## config.mk

```make
export PLATFORM = asap7
export DESIGN_NAME = mii_tx
export DESIGN_NICKNAME = d
export VERILOG_FILES = /design/src/rtl/mii_tx.sv
export SDC_FILE = /design/constraint.sdc
export NUM_CORES = 1
export LEC_CHECK = 0
export ABC_AREA = 1
export BUFFER_PORTS_ARGS = -buffer_cell BUFx4_ASAP7_75t_R
export CAP_MARGIN = 0
export CORE_AREA = 1.5 1.5 18.8 19
export CORNER = WC
export DETAILED_ROUTE_END_ITERATION = 6
export DIE_AREA = 0 0 20.3 20.5
export GPL_TIMING_DRIVEN = 0
export PLACE_DENSITY = 0.59
export SETUP_SLACK_MARGIN = 50.0
export SYNTH_ARGS = -nofsm -noshare
export SYNTH_HDL_FRONTEND = slang
export SYNTH_SLANG_ARGS = --single-unit
```

## constraint.sdc

```tcl
# times in ps, capacitances in fF
create_clock -name clk -period 620 [get_ports clk]
set_input_delay 93 -clock clk [delete_from_list [all_inputs] [get_ports clk]]
set_output_delay 93 -clock clk [all_outputs]
set_load 2 [all_outputs]
```

## src/rtl/mii_tx.sv

```systemverilog
// MII transmit framer: byte stream in, preamble/SFD/data/pad/FCS nibbles out, then inter-frame gap.
// Every output is a flop whose next value is derived from the next state.
module mii_tx #(
    parameter int MIN_PAYLOAD = 60,
    parameter bit PAD_EN      = 1'b1,
    parameter bit FCS_EN      = 1'b1,
    parameter int IFG_CLKS    = 24
) (
    input  logic       clk,
    input  logic       reset,
    input  logic [7:0] tx_d,
    input  logic       tx_valid,
    input  logic       tx_last,
    output logic       tx_ready,
    output logic       mii_en,
    output logic [3:0] mii_d,
    output logic       mii_er,
    output logic       busy,
    output logic       underrun
);

    localparam logic [2:0] S_IDLE = 3'd0;
    localparam logic [2:0] S_PRE  = 3'd1;
    localparam logic [2:0] S_SFD  = 3'd2;
    localparam logic [2:0] S_DATA = 3'd3;
    localparam logic [2:0] S_PAD  = 3'd4;
    localparam logic [2:0] S_FCS  = 3'd5;
    localparam logic [2:0] S_IFG  = 3'd6;
    localparam logic [2:0] S_UNDR = 3'd7;   // two clocks of TX_ER after the source starved

    localparam logic [2:0] S_TAIL = FCS_EN ? S_FCS : S_IFG;

    logic [2:0]  state_q, state_d;
    logic [15:0] cnt_q, cnt_d;
    logic        nib_q, nib_d;
    logic [7:0]  hold_q, hold_d;
    logic        hold_last_q, hold_last_d;
    logic        fin_q, fin_d;
    logic [10:0] count_q, count_d;
    logic [31:0] crc_q, crc_d;
    logic        tx_ready_q, tx_ready_d;
    logic        mii_en_q, mii_en_d;
    logic [3:0]  mii_d_q, mii_d_d;
    logic        mii_er_q, mii_er_d;
    logic        busy_q, busy_d;
    logic        underrun_q, underrun_d;
    logic [31:0] fcs;
    logic        short_frame;

    function automatic logic [31:0] crc_byte(input logic [31:0] c, input logic [7:0] b);
        logic [31:0] r;
        r = c ^ {24'h0, b};
        for (int i = 0; i < 8; i++) begin
            r = r[0] ? ((r >> 1) ^ 32'hEDB88320) : (r >> 1);
        end
        return r;
    endfunction

    assign short_frame = PAD_EN && (int'(count_q) < MIN_PAYLOAD);

    always_comb begin
        state_d     = state_q;
        cnt_d       = cnt_q;
        nib_d       = nib_q;
        hold_d      = hold_q;
        hold_last_d = hold_last_q;
        fin_d       = fin_q;
        count_d     = count_q;
        crc_d       = crc_q;

        case (state_q)
            S_IDLE: begin
                if (tx_valid && tx_ready_q) begin
                    hold_d      = tx_d;
                    hold_last_d = tx_last;
                    count_d     = 11'd0;
                    crc_d       = 32'hFFFF_FFFF;
                    state_d     = S_PRE;
                    cnt_d       = 16'd0;
                end
            end
            S_PRE: begin
                if (cnt_q == 16'd13) begin
                    state_d = S_SFD;
                    cnt_d   = 16'd0;
                end else begin
                    cnt_d = cnt_q + 16'd1;
                end
            end
            S_SFD: begin
                if (cnt_q == 16'd1) begin
                    state_d = S_DATA;
                    nib_d   = 1'b0;
                end else begin
                    cnt_d = 16'd1;
                end
            end
            S_DATA: begin
                if (!nib_q) begin
                    // Byte is folded in on its low-nibble edge because hold may be reloaded here.
                    crc_d   = crc_byte(crc_q, hold_q);
                    count_d = (count_q == 11'h7FF) ? count_q : count_q + 11'd1;
                    fin_d   = hold_last_q;
                    nib_d   = 1'b1;
                    if (tx_ready_q) begin
                        if (tx_valid) begin
                            hold_d      = tx_d;
                            hold_last_d = tx_last;
                        end else begin
                            state_d = S_UNDR;
                            cnt_d   = 16'd0;
                        end
                    end
                end else if (fin_q) begin
                    state_d = short_frame ? S_PAD : S_TAIL;
                    cnt_d   = 16'd0;
                    nib_d   = 1'b0;
                end else begin
                    nib_d = 1'b0;
                end
            end
            S_PAD: begin
                if (!nib_q) begin
                    crc_d   = crc_byte(crc_q, 8'h00);
                    count_d = (count_q == 11'h7FF) ? count_q : count_q + 11'd1;
                    nib_d   = 1'b1;
                end else if (!short_frame) begin
                    state_d = S_TAIL;
                    cnt_d   = 16'd0;
                    nib_d   = 1'b0;
                end else begin
                    nib_d = 1'b0;
                end
            end
            S_FCS: begin
                if (cnt_q == 16'd7) begin
                    state_d = S_IFG;
                    cnt_d   = 16'd0;
                end else begin
                    cnt_d = cnt_q + 16'd1;
                end
            end
            S_UNDR: begin
                if (cnt_q == 16'd1) begin
                    state_d = S_IFG;
                    cnt_d   = 16'd0;
                end else begin
                    cnt_d = 16'd1;
                end
            end
            S_IFG: begin
                if (cnt_q == 16'(IFG_CLKS - 1)) begin
                    state_d = S_IDLE;
                    cnt_d   = 16'd0;
                end else begin
                    cnt_d = cnt_q + 16'd1;
                end
            end
            default: state_d = S_IDLE;
        endcase

        tx_ready_d = 1'b0;
        mii_en_d   = 1'b0;
        mii_d_d    = 4'h0;
        mii_er_d   = 1'b0;
        underrun_d = 1'b0;
        busy_d     = (state_d != S_IDLE);
        fcs        = ~crc_d;

        case (state_d)
            S_IDLE: tx_ready_d = 1'b1;
            S_PRE: begin
                mii_en_d = 1'b1;
                mii_d_d  = 4'h5;
            end
            S_SFD: begin
                mii_en_d = 1'b1;
                mii_d_d  = (cnt_d == 16'd0) ? 4'h5 : 4'hD;
            end
            S_DATA: begin
                mii_en_d   = 1'b1;
                mii_d_d    = nib_d ? hold_q[7:4] : hold_q[3:0];
                tx_ready_d = !nib_d && !hold_last_d;
            end
            S_PAD: mii_en_d = 1'b1;
            S_FCS: begin
                mii_en_d = 1'b1;
                mii_d_d  = fcs[{cnt_d[2:0], 2'b00} +: 4];
            end
            S_UNDR: begin
                mii_en_d   = 1'b1;
                mii_er_d   = 1'b1;
                underrun_d = (state_q != S_UNDR);
            end
            default: ;
        endcase
    end

    always_ff @(posedge clk) begin
        if (!reset) begin
            state_q     <= S_IDLE;
            cnt_q       <= 16'd0;
            nib_q       <= 1'b0;
            hold_q      <= 8'h00;
            hold_last_q <= 1'b0;
            fin_q       <= 1'b0;
            count_q     <= 11'd0;
            crc_q       <= 32'hFFFF_FFFF;
            tx_ready_q  <= 1'b0;
            mii_en_q    <= 1'b0;
            mii_d_q     <= 4'h0;
            mii_er_q    <= 1'b0;
            busy_q      <= 1'b0;
            underrun_q  <= 1'b0;
        end else begin
            state_q     <= state_d;
            cnt_q       <= cnt_d;
            nib_q       <= nib_d;
            hold_q      <= hold_d;
            hold_last_q <= hold_last_d;
            fin_q       <= fin_d;
            count_q     <= count_d;
            crc_q       <= crc_d;
            tx_ready_q  <= tx_ready_d;
            mii_en_q    <= mii_en_d;
            mii_d_q     <= mii_d_d;
            mii_er_q    <= mii_er_d;
            busy_q      <= busy_d;
            underrun_q  <= underrun_d;
        end
    end

    assign tx_ready = tx_ready_q;
    assign mii_en   = mii_en_q;
    assign mii_d    = mii_d_q;
    assign mii_er   = mii_er_q;
    assign busy     = busy_q;
    assign underrun = underrun_q;

endmodule

```

## asap7_excerpts/config.mk

```make
# From asap7/config.mk (excerpt)
# A value set with ?= is a default, which the design's own settings replace.
export DONT_USE_CELLS          = *x1p*_ASAP7* *xp*_ASAP7*
export DONT_USE_CELLS          += SDF* ICG*
export IO_PLACER_H             ?= M4
export IO_PLACER_V             ?= M5
export MIN_ROUTING_LAYER       ?= M2
export MIN_CLK_ROUTING_LAYER   ?= M4
export MAX_ROUTING_LAYER       ?= M7
```

## asap7_excerpts/tech.lef

```lef
# From asap7/lef/asap7_tech_1x_201209.lef (excerpt)
LAYER M1
  TYPE ROUTING ;
  DIRECTION VERTICAL ;
  PITCH 0.036 ;
  WIDTH 0.018 ;
END M1
LAYER M2
  TYPE ROUTING ;
  DIRECTION HORIZONTAL ;
  WIDTH 0.018 ;
  PITCH 0.045 0.036 ;
END M2
LAYER M3
  TYPE ROUTING ;
  DIRECTION VERTICAL ;
  PITCH 0.036 ;
  WIDTH 0.018 ;
END M3
LAYER M4
  TYPE ROUTING ;
  DIRECTION HORIZONTAL ;
  PITCH 0.048 ;
  WIDTH 0.024 ;
END M4
LAYER M5
  TYPE ROUTING ;
  DIRECTION VERTICAL ;
  PITCH 0.048 ;
  WIDTH 0.024 ;
END M5
LAYER M6
  TYPE ROUTING ;
  DIRECTION HORIZONTAL ;
  PITCH 0.064 ;
  WIDTH 0.032 ;
END M6
LAYER M7
  TYPE ROUTING ;
  DIRECTION VERTICAL ;
  PITCH 0.064 ;
  WIDTH 0.032 ;
  TYPE ROUTING ;
  DIRECTION VERTICAL ;
END M7
# From asap7/lef/asap7sc7p5t_28_R_1x_220121a.lef (excerpt)
SITE asap7sc7p5t
  CLASS CORE ;
  SIZE 0.054 BY 0.270 ;
END asap7sc7p5t
```

## asap7_excerpts/setRC.tcl

```tcl
# From asap7/setRC.tcl (excerpt)
# Resistance in kohm and capacitance in fF, per um of wire. Final timing uses extracted values instead.
set_layer_rc -layer M2 -resistance 4.62311E-02 -capacitance 1.84542E-01
set_layer_rc -layer M3 -resistance 3.63251E-02 -capacitance 1.53955E-01
set_layer_rc -layer M4 -resistance 2.03083E-02 -capacitance 1.89434E-01
set_layer_rc -layer M5 -resistance 1.93005E-02 -capacitance 1.71593E-01
set_layer_rc -layer M6 -resistance 1.18619E-02 -capacitance 1.76146E-01
set_layer_rc -layer M7 -resistance 1.25311E-02 -capacitance 1.47030E-01
set_wire_rc -signal -resistance 3.23151E-02 -capacitance 1.73323E-01
set_wire_rc -clock -resistance 5.13971E-02 -capacitance 1.44549E-01
```

## asap7_excerpts/cells.lib

```liberty
/* An excerpt, not the whole library; the values are those that the flow read. It holds, for a
   selection of cell families, the type with the most instances after synthesis of the first run.
   Some cells of the worst setup path after layout of the first run are included. Some of that
   path's arcs have their delay table, in full. Units and nominal conditions, the same in each file,
   are given once. Other cells, attributes and tables are omitted. */
/* asap7/lib/NLDM/asap7sc7p5t_AO_RVT_SS_nldm_211120.lib.gz */
library (asap7sc7p5t_AO_RVT_SS_nldm_211120) {
  delay_model : table_lookup;
  capacitive_load_unit (1,ff);
  leakage_power_unit : "1pW";
  time_unit : "1ps";
  voltage_unit : "1V";
  nom_temperature : 100;
  nom_voltage : 0.63;
  operating_conditions (PVT_0P63V_100C) {
    process : 1;
    temperature : 100;
    voltage : 0.63;
  }
  lu_table_template (delay_template_7x7_x1) {
    variable_1 : input_net_transition;
    variable_2 : total_output_net_capacitance;
  }
  cell (AO21x1_ASAP7_75t_R) {
    area : 0.08748;
    pin (Y) {
      direction : output;
      function : "(A1 * A2) + (B)";
      timing () {
        related_pin : "A1";
        timing_sense : positive_unate;
        timing_type : combinational;
        cell_fall (delay_template_7x7_x1) {
          index_1 ("5, 10, 20, 40, 80, 160, 320");
          index_2 ("0.72, 1.44, 2.88, 5.76, 11.52, 23.04, 46.08");
          values ( \
            "29.6565, 34.2718, 42.2126, 56.7013, 84.7795, 140.547, 251.876", \
            "31.0481, 35.7188, 43.6294, 58.1717, 86.1846, 141.979, 253.294", \
            "33.9511, 38.566, 46.5066, 61.0042, 89.1069, 144.897, 256.216", \
            "39.9389, 44.5827, 52.5318, 67.0777, 95.1715, 150.938, 262.283", \
            "48.8057, 53.6596, 61.813, 76.6121, 104.773, 160.547, 271.89", \
            "60.6474, 65.8104, 74.2481, 89.0821, 117.506, 173.534, 284.867", \
            "76.6073, 82.1976, 91.075, 106.172, 134.459, 190.638, 302.371" \
          );
        }
      }
    }
    pin (A1) {
      direction : input;
      capacitance : 0.514506;
    }
    pin (A2) {
      direction : input;
      capacitance : 0.528252;
    }
    pin (B) {
      direction : input;
      capacitance : 0.529141;
    }
  }
}
/* asap7/lib/NLDM/asap7sc7p5t_INVBUF_RVT_SS_nldm_220122.lib.gz */
library (asap7sc7p5t_INVBUF_RVT_SS_nldm_211120) {
  lu_table_template (delay_template_7x7_x1) {
    variable_1 : input_net_transition;
    variable_2 : total_output_net_capacitance;
  }
  cell (BUFx3_ASAP7_75t_R) {
    area : 0.08748;
    pin (Y) {
      direction : output;
      function : "A";
      timing () {
        related_pin : "A";
        timing_sense : positive_unate;
        timing_type : combinational;
        cell_fall (delay_template_7x7_x1) {
          index_1 ("5, 10, 20, 40, 80, 160, 320");
          index_2 ("1.44, 2.88, 5.76, 11.52, 23.04, 46.08, 92.16");
          values ( \
            "24.8193, 28.1881, 33.8516, 43.8214, 62.7618, 100.097, 174.548", \
            "26.432, 29.8185, 35.4588, 45.4512, 64.3912, 101.754, 176.216", \
            "30.0864, 33.4763, 39.1304, 49.1311, 68.0859, 105.434, 179.877", \
            "37.0392, 40.4033, 46.0787, 56.0753, 74.8951, 112.239, 186.67", \
            "47.6339, 51.3206, 57.2445, 67.4644, 86.3942, 123.388, 197.774", \
            "61.529, 65.5229, 72.0153, 82.5057, 101.724, 138.992, 212.794", \
            "79.2514, 83.8899, 91.0093, 102.165, 121.673, 158.937, 233.361" \
          );
        }
      }
    }
    pin (A) {
      direction : input;
      capacitance : 0.587707;
    }
  }
  cell (INVx1_ASAP7_75t_R) {
    area : 0.04374;
    leakage_power () {
      value : 707.158;
    }
    pin (Y) {
      direction : output;
      function : "!A";
    }
    pin (A) {
      direction : input;
      capacitance : 0.578766;
    }
  }
}
/* asap7/lib/NLDM/asap7sc7p5t_SEQ_RVT_SS_nldm_220123.lib */
library (asap7sc7p5t_SEQ_RVT_SS_nldm_220123) {
  lu_table_template (delay_template_7x7) {
    variable_1 : input_net_transition;
    variable_2 : total_output_net_capacitance;
  }
  cell (DFFHQNx1_ASAP7_75t_R) {
    area : 0.2916;
    pin (QN) {
      direction : output;
      function : "IQN";
      timing () {
        related_pin : "CLK";
        timing_sense : non_unate;
        timing_type : rising_edge;
        cell_fall (delay_template_7x7) {
          index_1 ("5, 10, 20, 40, 80, 160, 320");
          index_2 ("0.72, 1.44, 2.88, 5.76, 11.52, 23.04, 46.08");
          values ( \
            "68.9433, 77.2515, 90.3294, 109.369, 140.568, 197.644, 309.42", \
            "70.7562, 79.0601, 92.1511, 111.196, 142.39, 199.458, 311.233", \
            "74.375, 82.6789, 95.7604, 114.813, 145.952, 203.077, 314.854", \
            "81.2066, 89.5065, 102.591, 121.647, 152.842, 209.916, 321.694", \
            "91.8459, 100.137, 113.216, 132.27, 163.476, 220.554, 332.333", \
            "106.723, 115.02, 128.135, 147.19, 178.431, 235.508, 347.295", \
            "127.73, 135.986, 149.019, 168.13, 199.333, 256.593, 368.331" \
          );
        }
      }
    }
    pin (CLK) {
      direction : input;
      capacitance : 0.446638;
    }
    pin (D) {
      direction : input;
      capacitance : 0.524726;
    }
    ff (IQN,IQNN) {
      clocked_on : "CLK";
      next_state : "!D";
    }
  }
}
/* asap7/lib/NLDM/asap7sc7p5t_SIMPLE_RVT_SS_nldm_211120.lib.gz */
library (asap7sc7p5t_SIMPLE_RVT_SS_nldm_211120) {
  cell (NAND2x1_ASAP7_75t_R) {
    area : 0.08748;
    leakage_power () {
      value : 1019.9;
    }
    pin (Y) {
      direction : output;
      function : "(!A) + (!B)";
    }
    pin (A) {
      direction : input;
      capacitance : 0.924899;
    }
    pin (B) {
      direction : input;
      capacitance : 0.924444;
    }
  }
  cell (XOR2x2_ASAP7_75t_R) {
    area : 0.16038;
    leakage_power () {
      value : 3291.53;
    }
    pin (Y) {
      direction : output;
      function : "(A * !B) + (!A * B)";
    }
    pin (A) {
      direction : input;
      capacitance : 0.847255;
    }
    pin (B) {
      direction : input;
      capacitance : 0.901156;
    }
  }
}
```

## Cells and area after synthesis of the first run, for the excerpt's cell types

Instances and area:

| cell type | count | area of all instances (µm²) |
|---|---|---|
| XOR2x2 | 122 | 19.566 |
| INVx1 | 104 | 4.549 |
| NAND2x1 | 102 | 8.923 |
| DFFHQNx1 | 82 | 23.911 |
| AO21x1 | 60 | 5.249 |
| BUFx3 | 4 | 0.350 |
| types not in the excerpt (34) | 498 | 54.471 |
| total | 972 | 117.019 |

## Worst setup path after layout of the first run, arc by arc

Loads are pin plus wire capacitance. Wire resistance can move a delay away from a plain table lookup.

- Kind: reg2reg
- Launch clock arrival: 99.7 ps

Arc by arc:

| cell type | arc | edges | input wire delay (ps) | input slew (ps) | fanout | output load (fF) | cell delay (ps) |
|---|---|---|---|---|---|---|---|
| DFFHQNx1 | CLK to QN | rise to fall | 0.0 | 44.2 | 1 | 0.92 | 84.6 |
| BUFx3 | A to Y | fall to fall | 0.1 | 32.7 | 6 | 6.52 | 44.5 |
| XOR2x2 | A to Y | fall to rise | 1.0 | 30.3 | 3 | 4.17 | 66.1 |
| XOR2x2 | B to Y | rise to fall | 0.6 | 40.0 | 5 | 5.81 | 59.8 |
| XOR2x2 | B to Y | fall to rise | 0.9 | 41.3 | 5 | 4.89 | 73.0 |
| BUFx3 | A to Y | rise to rise | 1.2 | 45.3 | 1 | 1.23 | 34.5 |
| XOR2x2 | A to Y | rise to fall | 0.2 | 13.7 | 1 | 0.62 | 38.9 |
| AO21x1 | A1 to Y | fall to fall | 0.1 | 14.5 | 2 | 1.65 | 38.1 |
| AOI21x1 | A2 to Y | fall to rise | 0.1 | 26.3 | 1 | 1.01 | 22.0 |
| NOR2x1 | A to Y | rise to fall | 0.1 | 28.7 | 1 | 1.49 | 24.5 |
| NOR2x1 | B to Y | fall to rise | 0.2 | 25.5 | 1 | 1.72 | 24.6 |
| OAI21x1 | A2 to Y | rise to fall | 0.3 | 33.9 | 1 | 1.51 | 21.6 |
| AOI21x1 | A2 to Y | fall to rise | 0.2 | 24.6 | 1 | 0.72 | 19.8 |

- Arrival: 656.8 ps
- Data required time: 694.2 ps
- Path slack: 37.4 ps

==> results of run 1 <==
## per-layer routing
metal | GRT usage [%] | vias up
M1 | - | 3348
M2 | 21.3 | 4898
M3 | 18.8 | 393
M4 | 1.58 | 34
M5 | 1.54 | 0
M6 | 0 | 0
M7 | 0 | -
## area by class of cell
class / instances / area (um^2) / area share, %
multi-input cells: 739 / 85.6 / 64.3
plain buffers: 42 / 4.17 / 3.13
inverters: 109 / 5.13 / 3.86
well taps: 128 / 3.73 / 2.80
clock buffers: 14 / 1.72 / 1.29
flip-flops and latches: 82 / 24.0 / 18.0
clock inverters: 2 / 0.175 / 0.131
repair buffers: 99 / 8.60 / 6.46
## synthesized netlist by cell type, drive strengths merged, types with 4 or more instances
library cell	instances	area, um^2
XOR2	122	19.6
NAND2	113	10.5
INV	109	4.93
NOR2	101	9.36
DFFHQN	82	23.9
OAI21	67	7.81
AOI21	61	7.12
AO21	60	5.25
OA21	48	4.90
AND2	46	4.17
BUF	42	3.57
AND3	22	1.92
XNOR2	21	3.37
OR2	16	1.40
NAND3	13	2.35
OAI22	10	1.46
NOR3	8	1.41
OR3	6	0.525
OA211	5	0.583
AND4	4	0.408
AOI211	4	0.700
## logic make-up (layout without fill, tap and decap cells)
family / count (synthesis) / in the layout / share of synthesized area (%)
simple gates: 333 / 333 / 27.8
buf+inv: 151 / 266 / 7.26
flops: 82 / 82 / 20.4
xor+xnor: 143 / 143 / 19.6
compound gates: 263 / 263 / 24.9
## what timing repair did
action,4_1_cts,5_1_grt
pin swaps,38,17
gates resized for setup,50,10
setup buffers,70,10
setup endpoints to repair,20,8
## stage by stage
step,hold slack (ps),setup WS (ps),std cells
floorplan,98.4,51.8,972
global placement,103,-68.8,1119
detailed placement,102,-69.6,1119
CTS,33.0,37.9,1205
global route,26.7,22.2,1215
finish,36.0,37.4,1215
## power by group
part | switching, uW | total [uW] | internal [uW]
registers | 4.52 | 133 | 128
clock network | 46.6 | 87.7 | 41.1
logic | 89.1 | 182 | 91.2
## critical path: cells and delay by family (launching register included)
family / cells / cell delay [ps]
AOI/OAI and AO/OA: 4 / 102
DFF: 1 / 85
and+or+nand+nor: 2 / 49
buffers and inverters: 2 / 79
xor gates and xnor gates: 4 / 238
## placed cells by master (no fill, tap or decap), types with 29 or more instances in the layout
cell type and count:
BUFx2 79, INVx1 94, DFFHQNx1 78, OA21x2 48
BUFx4 29, AO21x1 60, OAI21x1 67, NAND2x1 99
AND2x2 42, XOR2x2 122, NOR2x1 83, AOI21x1 61
## registers in the layout (all words and copies together), names as in the netlist, 3 cells and up
register  count
cnt_q        16
count_q      11
crc_q        32
hold_q        8
mii_d         4
state_q       3
## worst max-delay path by stage
| stage | startpoint | endpoint | slack [ps] | cells past startpoint |
|---|---|---|---|---|
| after floorplan | cnt_q[8] | mii_d[2] | 52 | 13 |
| after global placement | state_q[2] | mii_d[3] | -69 | 13 |
| after detailed placement | state_q[2] | mii_d[3] | -70 | 13 |
| after CTS | cnt_q[9] | mii_d[3] | 38 | 13 |
| after global routing | cnt_q[11] | mii_d[3] | 22 | 15 |
| final | crc_q[6] | mii_d[2] | 37 | 12 |
==> flow_summary.json, run 1 <==
{
  "path_clk_slew_ps": 44,
  "via_per_inst": 7.14,
  "m3_length_um": 1510,
  "routed_wl_um": 3020,
  "synth_cell_type_count": 40,
  "slew_violations": 0,
  "max_freq_mhz": 1720,
  "fin_area_um2": 133,
  "post_drt_wl_per_cell_um": 2.49,
  "ys.flop_type": "DFFHQNx1",
  "syn_avg_cell_area_um2": 0.120,
  "rsz0062_at_grt": "true",
  "core_area_um2": 299,
  "pin_count": 21,
  "htreeDepth": 3,
  "place_congestion": 0.593,
  "worstHoldStart": "tx_d[3]",
  "drt-initial-drc-count": 125,
  "cp_max_fo": 6,
  "holdPathStages": 2,
  "cts_buffers": 9,
  "r2r_slack_ps": 37,
  "clkSinkCount": 82,
  "m4WireLength_um": 205,
  "final_net_count": 1094,
  "clk_latency_ps": 100,
  "status": "completed",
  "cp_common_cell": "XOR2x2",
  "numPortBuffers": 19,
  "tightest_slew_ps": 126,
  "cts_tree": "done",
  "die_y_um": 20.5,
  "vias": 8673,
  "ys_ff_latch": 82,
  "hold_buffers": 0,
  "ant_nets": 0,
  "syn_inst": 972,
  "leakagePower_uw": 1.93,
  "setup_viol": 0,
  "clock_path_buffers": 2,
  "hold_viol_final": 0,
  "crit_path_end_kind": "register",
  "syn_area_um2": 117,
  "criticalPathCategory": "reg2reg",
  "ys_seq_area_share_pct": 20.4,
  "first_global_vias": 7809,
  "dieArea_um2": 416,
  "final.setup_skew_ps": 7.68,
  "hold-path-endpoint": "hold_q[3]",
  "r2r_end": "mii_d[2]",
  "fillers": 1572,
  "ir_drop_mv": 0.888,
  "die_w_um": 20.3,
  "ys_warn_count": 1,
  "grt_overflow": 0,
  "maxSlewHeadroom_pct": 60.6,
  "highest_layer": "M5",
  "dr.pass1.iters": 4,
  "post-route-min-period_ps": 583,
  "n_antenna_cell": 0,
  "crit_slowest_cell": "DFFHQNx1",
  "async_flop_share_pct": 0,
  "syn2layout_area_growth_pct": 13.7,
  "hp-class": "in2reg",
  "row_count": 64,
  "drc": 0,
  "grt_pass1_wl_um": 4520,
  "fin_crit_sh_pct": 94.0,
  "finalPower_uw": 403,
  "finish.utilization_pct": 44.6,
  "synth_nets": 984,
  "place_hpwl_um": 2270,
  "drive_above_1_share_pct": 43.5,
  "p_per_area_mw_per_mm2": 3030,
  "wl_m2_um": 1270,
  "slowest_delay_ps": 85,
  "maxCapViolCount": 0,
  "worstPathArrival_ps": 657,
  "worstReg2RegStart": "crc_q[6]",
  "worstRegToRegCells": 12,
  "grt_max_degree": 14,
  "placed_area_um2": 123,
  "grt_use_total_pct": 8.98,
  "path_cells": "BUFx3 > XOR2x2 > XOR2x2 > XOR2x2 > BUFx3 > XOR2x2 > AO21x1 > AOI21x1 > NOR2x1 > NOR2x1 > OAI21x1 > AOI21x1",
  "required_ps": 694,
  "start_util_pct": 39.2,
  "clockRootBuffer": "BUFx4",
  "start_kind": "register",
  "setup_tns_ps": 0
}
Note: power is estimated with default switching activity, not from simulation.
==> run 2, diff against run 1 <==
--- a/config.mk
+++ b/config.mk
@@ -13,7 +13,6 @@
 export DETAILED_ROUTE_END_ITERATION = 6
 export DIE_AREA = 0 0 20.3 20.5
 export GPL_TIMING_DRIVEN = 0
-export PLACE_DENSITY = 0.59
 export SETUP_SLACK_MARGIN = 50.0
 export SYNTH_ARGS = -nofsm -noshare
 export SYNTH_HDL_FRONTEND = slang
==> constraint.sdc (replaced) <==
# times in ps, capacitances in fF
create_clock -name clk -period 620 [get_ports clk]
set_input_delay 93 -clock clk [delete_from_list [all_inputs] [get_ports clk]]
set_output_delay 93 -clock clk [all_outputs]
set_load 0.5 [all_outputs]
==> flow_summary.json, run 2 (synthesis results as in run 1) <==
{
  "status": "completed",
  "p_sw_uw": 136,
  "cp_top_family": "simple AND/OR/NAND/NOR gates",
  "maxCapViolCount": 0,
  "intPower_uw": 267,
  "rsz0062_at_grt": "true",
  "path_buf_inv": 2,
  "vias": 8484,
  "worstPathArrival_ps": 659,
  "path_clk_slew_ps": 39,
  "grt_use_total_pct": 8.79,
  "largestRegisters": "crc_q: 32 flops, cnt_q: 16 flops, count_q: 11 flops",
  "row_count": 64,
  "top_register": "crc_q",
  "routed_wl_um": 2990,
  "die_w_um": 20.3,
  "setup_viol": 0,
  "pin_count": 21,
  "required_ps": 694,
  "finalPower_uw": 405,
  "final_cell_mix": "XOR2x2 (122), NAND2x1 (97), INVx1 (94)",
  "criticalPathCategory": "reg2reg",
  "finish.utilization_pct": 44.4,
  "ant_nets": 0,
  "drt-initial-drc-count": 106,
  "clk_latency_ps": 99,
  "drc": 0,
  "grt_pass1_wl_um": 4410,
  "hp-class": "in2reg",
  "clkPwrFrac_pct": 22.8,
  "clockRootBuffer": "BUFx4",
  "tightest_slew_ps": 114,
  "n_antenna_cell": 0,
  "crit_slowest_cell": "DFFHQNx2",
  "clock_path_buffers": 2,
  "post_drt_wl_per_cell_um": 2.47,
  "htreeDepth": 3,
  "fillers": 1501,
  "largest_reg_flops": 32,
  "hold_viol_final": 0,
  "final_net_count": 1090,
  "via_per_inst": 7.01,
  "comb_power_share_pct": 44.4,
  "numPortBuffers": 19,
  "maxSlewHeadroom_pct": 64.2,
  "p_per_area_mw_per_mm2": 3050,
  "start_util_pct": 39.2,
  "slowest_delay_ps": 131,
  "ir_drop_mv": 1.43,
  "cp_max_fo": 6,
  "p_sw_share_pct": 33.6,
  "dieArea_um2": 416,
  "seq_power_share_pct": 32.8,
  "grt_max_degree": 14,
  "first_global_vias": 7691,
  "start_kind": "register",
  "cp_common_cell": "AOI21x1",
  "final_common_cell": "XOR2x2",
  "slew_violations": 0,
  "cts_buffers": 9,
  "max_freq_mhz": 1710,
  "fin_crit_sh_pct": 94.3,
  "place_congestion": 0.597,
  "place_hpwl_um": 2230,
  "clkSinkCount": 82,
  "core_area_um2": 299,
  "syn2layout_area_growth_pct": 13.4,
  "die_y_um": 20.5,
  "final.setup_skew_ps": 7.90,
  "dr.pass1.iters": 4,
  "grt_overflow": 0,
  "leakagePower_uw": 1.92,
  "crit_path_end_kind": "register",
  "path_cells": "INVx2 > AND3x1 > INVx1 > AOI21x1 > NOR2x1 > NAND2x1 > AOI21x1 > NAND2x2 > NOR3x1 > OAI21x1 > NAND2x1 > AOI21x1",
  "post-route-min-period_ps": 585,
  "cts_tree": "done",
  "drive_above_1_share_pct": 43.4
}
[run 2: cell type report]
cell class | instances | area [um^2] | share of cell area [%]
multi-input cells | 739 | 85.5 | 64.5
flip-flops and latches | 82 | 24.0 | 18.1
repair buffers | 95 | 8.21 | 6.18
inverters | 109 | 5.13 | 3.87
plain buffers | 42 | 4.08 | 3.08
well taps | 128 | 3.73 | 2.81
clock buffers | 16 | 2.06 | 1.55
[run 2: power groups by stage]
| stage | Clock, uW | Combinational [uW] | Sequential [uW] |
|---|---|---|---|
| 2_1_floorplan | 0 | 145 | 137 |
| 3_3_place_gp | 0 | 166 | 138 |
| 3_5_place_dp | 0 | 166 | 138 |
| 4_1_cts | 93.8 | 177 | 133 |
| 5_1_grt | 97.3 | 186 | 133 |
| 6_report | 92.4 | 180 | 133 |
[run 2: metrics by stage]
stage	cell area [um^2]	instances	hold slack [ps]	setup TNS [ps]	setup slack, ps
after CTS	131	1199	35.1	0	37.4
after global placement	123	1119	102	-217	-65.6
after floorplan	117	972	98.4	0	51.8
after detailed placement	123	1119	101	-210	-62.3
after global routing	133	1211	28.4	0	19.9
final	133	1211	38.3	0	35.0
[run 2: metal layers]
metal / track usage [%] / wire (um) / vias to the layer above
M7: 0 / 0 / -
M6: 0 / 0 / 0
M5: 1.84 / 61 / 0
M4: 2.60 / 252 / 47
M3: 18.1 / 1470 / 376
M2: 19.9 / 1210 / 4721
M1: - / - / 3340
[run 2: final timing paths]
kind	from	endpoint	slack, ps	cells past startpoint
worst max register to register	state_q[0]	mii_d[0]	35	12
worst min register to register	hold_last_q	fin_q	102	2
worst max-delay path	state_q[0]	mii_d[0]	35	12
worst min-delay path	tx_d[5]	hold_q[5]	38	2
[run 2: what timing repair did]
action / 4_1_cts / 5_1_grt
gates resized for setup: 46 / 15
hold buffers: 0 / 0
pin swaps: 28 / 27
endpoints found under the setup margin: 18 / 8
setup buffers: 64 / 12
==> run 3, diff against run 2 <==
--- a/config.mk
+++ b/config.mk
@@ -5,13 +5,12 @@
 export SDC_FILE = /design/constraint.sdc
 export NUM_CORES = 1
 export LEC_CHECK = 0
-export ABC_AREA = 1
 export BUFFER_PORTS_ARGS = -buffer_cell BUFx4_ASAP7_75t_R
 export CAP_MARGIN = 0
-export CORE_AREA = 1.5 1.5 18.8 19
+export CORE_AREA = 1.5 1.5 17.5 17.7
 export CORNER = WC
 export DETAILED_ROUTE_END_ITERATION = 6
-export DIE_AREA = 0 0 20.3 20.5
+export DIE_AREA = 0 0 19 19.2
 export GPL_TIMING_DRIVEN = 0
 export SETUP_SLACK_MARGIN = 50.0
 export SYNTH_ARGS = -nofsm -noshare
==> flow_summary.json, run 3 <==
{
  "m3_length_um": 1270,
  "ys.flop_type": "DFFHQNx1",
  "rsz0062_at_grt": "true",
  "synth_top_area_share_pct": 23.7,
  "final_net_count": 885,
  "first_global_vias": 6701,
  "placed_area_um2": 106,
  "grt_overflow": 0,
  "syn_area_um2": 101,
  "crit_slowest_cell": "DFFHQNx1",
  "htreeDepth": 3,
  "routed_wl_um": 2610,
  "grt_pass1_wl_um": 3860,
  "ir_drop_mv": 1.04,
  "wl_m2_um": 1090,
  "comb_power_share_pct": 37.0,
  "path_buf_inv": 1,
  "syn_avg_cell_area_um2": 0.126,
  "hold_viol_final": 0,
  "dr.pass1.iters": 4,
  "required_ps": 717,
  "cts_buffers": 9,
  "hp-class": "in2reg",
  "seq_power_share_pct": 36.9,
  "start_util_pct": 39.5,
  "finalPower_uw": 353,
  "maxSlewHeadroom_pct": 56.3,
  "post_drt_wl_per_cell_um": 2.62,
  "violations": "negative setup slack",
  "synth.most_common_cell": "XNOR2x2",
  "slowest_delay_ps": 81,
  "row_count": 59,
  "fillers": 1305,
  "fin_area_um2": 114,
  "finish.utilization_pct": 44.8,
  "drt-initial-drc-count": 133,
  "leakagePower_uw": 1.73,
  "hold_buffers": 0,
  "worstPathArrival_ps": 724,
  "maxCapViolCount": 0,
  "path_cells": "BUFx3 > XNOR2x2 > XNOR2x2 > XNOR2x2 > XOR2x2 > AOI211x1 > OA211x2 > OR2x2 > OA211x2 > OA21x2",
  "syn2layout_area_growth_pct": 13.4,
  "fin_crit_sh_pct": 101,
  "register_area_um2": 23.9,
  "place_congestion": 0.607,
  "m4WireLength_um": 207,
  "yosys.area.top_type": "DFFHQNx1",
  "clk_latency_ps": 101,
  "ys_seq_area_share_pct": 23.7,
  "cp_top_family": "XOR/XNOR gates",
  "core_area_um2": 255,
  "max_freq_mhz": 1600,
  "async_flop_share_pct": 0,
  "crit_path_end_kind": "register",
  "pin_count": 21,
  "ant_nets": 0,
  "clkSinkCount": 82,
  "p_sw_share_pct": 31.7,
  "drive_above_1_share_pct": 52.8,
  "setup_tns_ps": -6.36,
  "ys_ff_latch": 82,
  "ys_top_cells_by_area": "DFFHQNx1 (24%), XNOR2x2 (16%), XOR2x2 (6.5%), AO21x1 (6.3%), OA211x2 (5.9%)",
  "grt_max_degree": 17,
  "dieArea_um2": 365,
  "top_register": "crc_q",
  "numPortBuffers": 20,
  "path_clk_slew_ps": 47,
  "clockRootBuffer": "BUFx4",
  "n_antenna_cell": 0,
  "cts_tree": "done",
  "syn_inst": 797,
  "worst_slack_ps": -6.36,
  "largestRegisters": "crc_q: 32 flops, cnt_q: 16 flops, count_q: 11 flops",
  "place_hpwl_um": 1950,
  "setup_viol": 1,
  "ys_warn_count": 1,
  "synth_cell_type_count": 38,
  "vias": 7720,
  "synth_commonest_cells": "XNOR2x2 (99), DFFHQNx1 (82), AO21x1 (72), NAND2x1 (62), AND2x2 (58)",
  "status": "finished, violations left",
  "drc": 0,
  "clock_path_buffers": 2,
  "clkPwrFrac_pct": 26.0,
  "dp_slack_ps": -56.5,
  "highest_layer": "M5",
  "p_sw_uw": 112,
  "final_common_cell": "XNOR2x2",
  "die_w_um": 19,
  "via_per_inst": 7.75,
  "slew_violations": 0,
  "largest_reg_flops": 32,
  "cp_common_cell": "XNOR2x2",
  "intPower_uw": 239,
  "r2r_slack_ps": -6,
  "multi_input_comb_area_um2": 70.9,
  "final_cell_mix": "XNOR2x2 (99), DFFHQNx1 (81), AO21x1 (72)",
  "post-route-min-period_ps": 626,
  "synth_nets": 809,
  "criticalPathCategory": "reg2reg",
  "grt_use_total_pct": 8.51,
  "die_y_um": 19.2,
  "start_kind": "register",
  "final.setup_skew_ps": 8.93,
  "cp_max_fo": 7,
  "p_per_area_mw_per_mm2": 3090,
  "tightest_slew_ps": 140
}
## run 3: cell type report
type | count | share of cell area (%)
multi-input cells | 610 | 62.1
flip-flops and latches | 82 | 21.0
repair buffers | 65 | 5.21
plain buffers | 57 | 4.67
well taps | 118 | 3.01
inverters | 48 | 1.89
clock buffers | 10 | 1.19
clock inverters | 6 | 0.945
## run 3: cells by family after synthesis
family | count (synthesis) | share of synthesized area, %
AOI/OAI and AO/OA | 224 | 24.7
xor gates and xnor gates | 140 | 22.3
buffers and inverters | 105 | 6.54
DFF | 82 | 23.7
and+or+nand+nor | 246 | 22.7
## run 3: path summary, 6_finish.rpt
path	from	to	depth (start not counted)
hold / removal	reset	state_q[2]	2
setup / recovery	crc_q[0]	mii_d[0]	10
setup reg to reg	crc_q[0]	mii_d[0]	10
hold reg to reg	count_q[10]	count_q[10]	2
## run 3: through the flow
step,instances,hold WS [ps]
5_1_grt,996,30.8
3_5_place_dp,935,105
6_report,996,38.8
2_1_floorplan,797,98.5
4_1_cts,991,35.4
3_3_place_gp,935,102
## run 3: power groups by stage
stage	logic (uW)	clock network, uW	registers [uW]
3_3_place_gp	123	0	136
3_5_place_dp	123	0	136
6_report	131	91.9	130
2_1_floorplan	108	0	135
4_1_cts	129	92.8	130
5_1_grt	135	97.0	131
## run 3: metal layers
metal,vias to the layer above,GRT usage (%)
M1,2919,-
M2,4362,20.5
M3,404,17.2
M4,35,1.70
M5,0,1.76
M6,0,0
M7,-,0
## run 3: what timing repair did
item                                    4_1_cts  5_1_grt
setup buffers                                38        5
cloned                                        2        0
pin swaps                                    17        8
gates resized for setup                      38       16
endpoints found under the setup margin       21       14
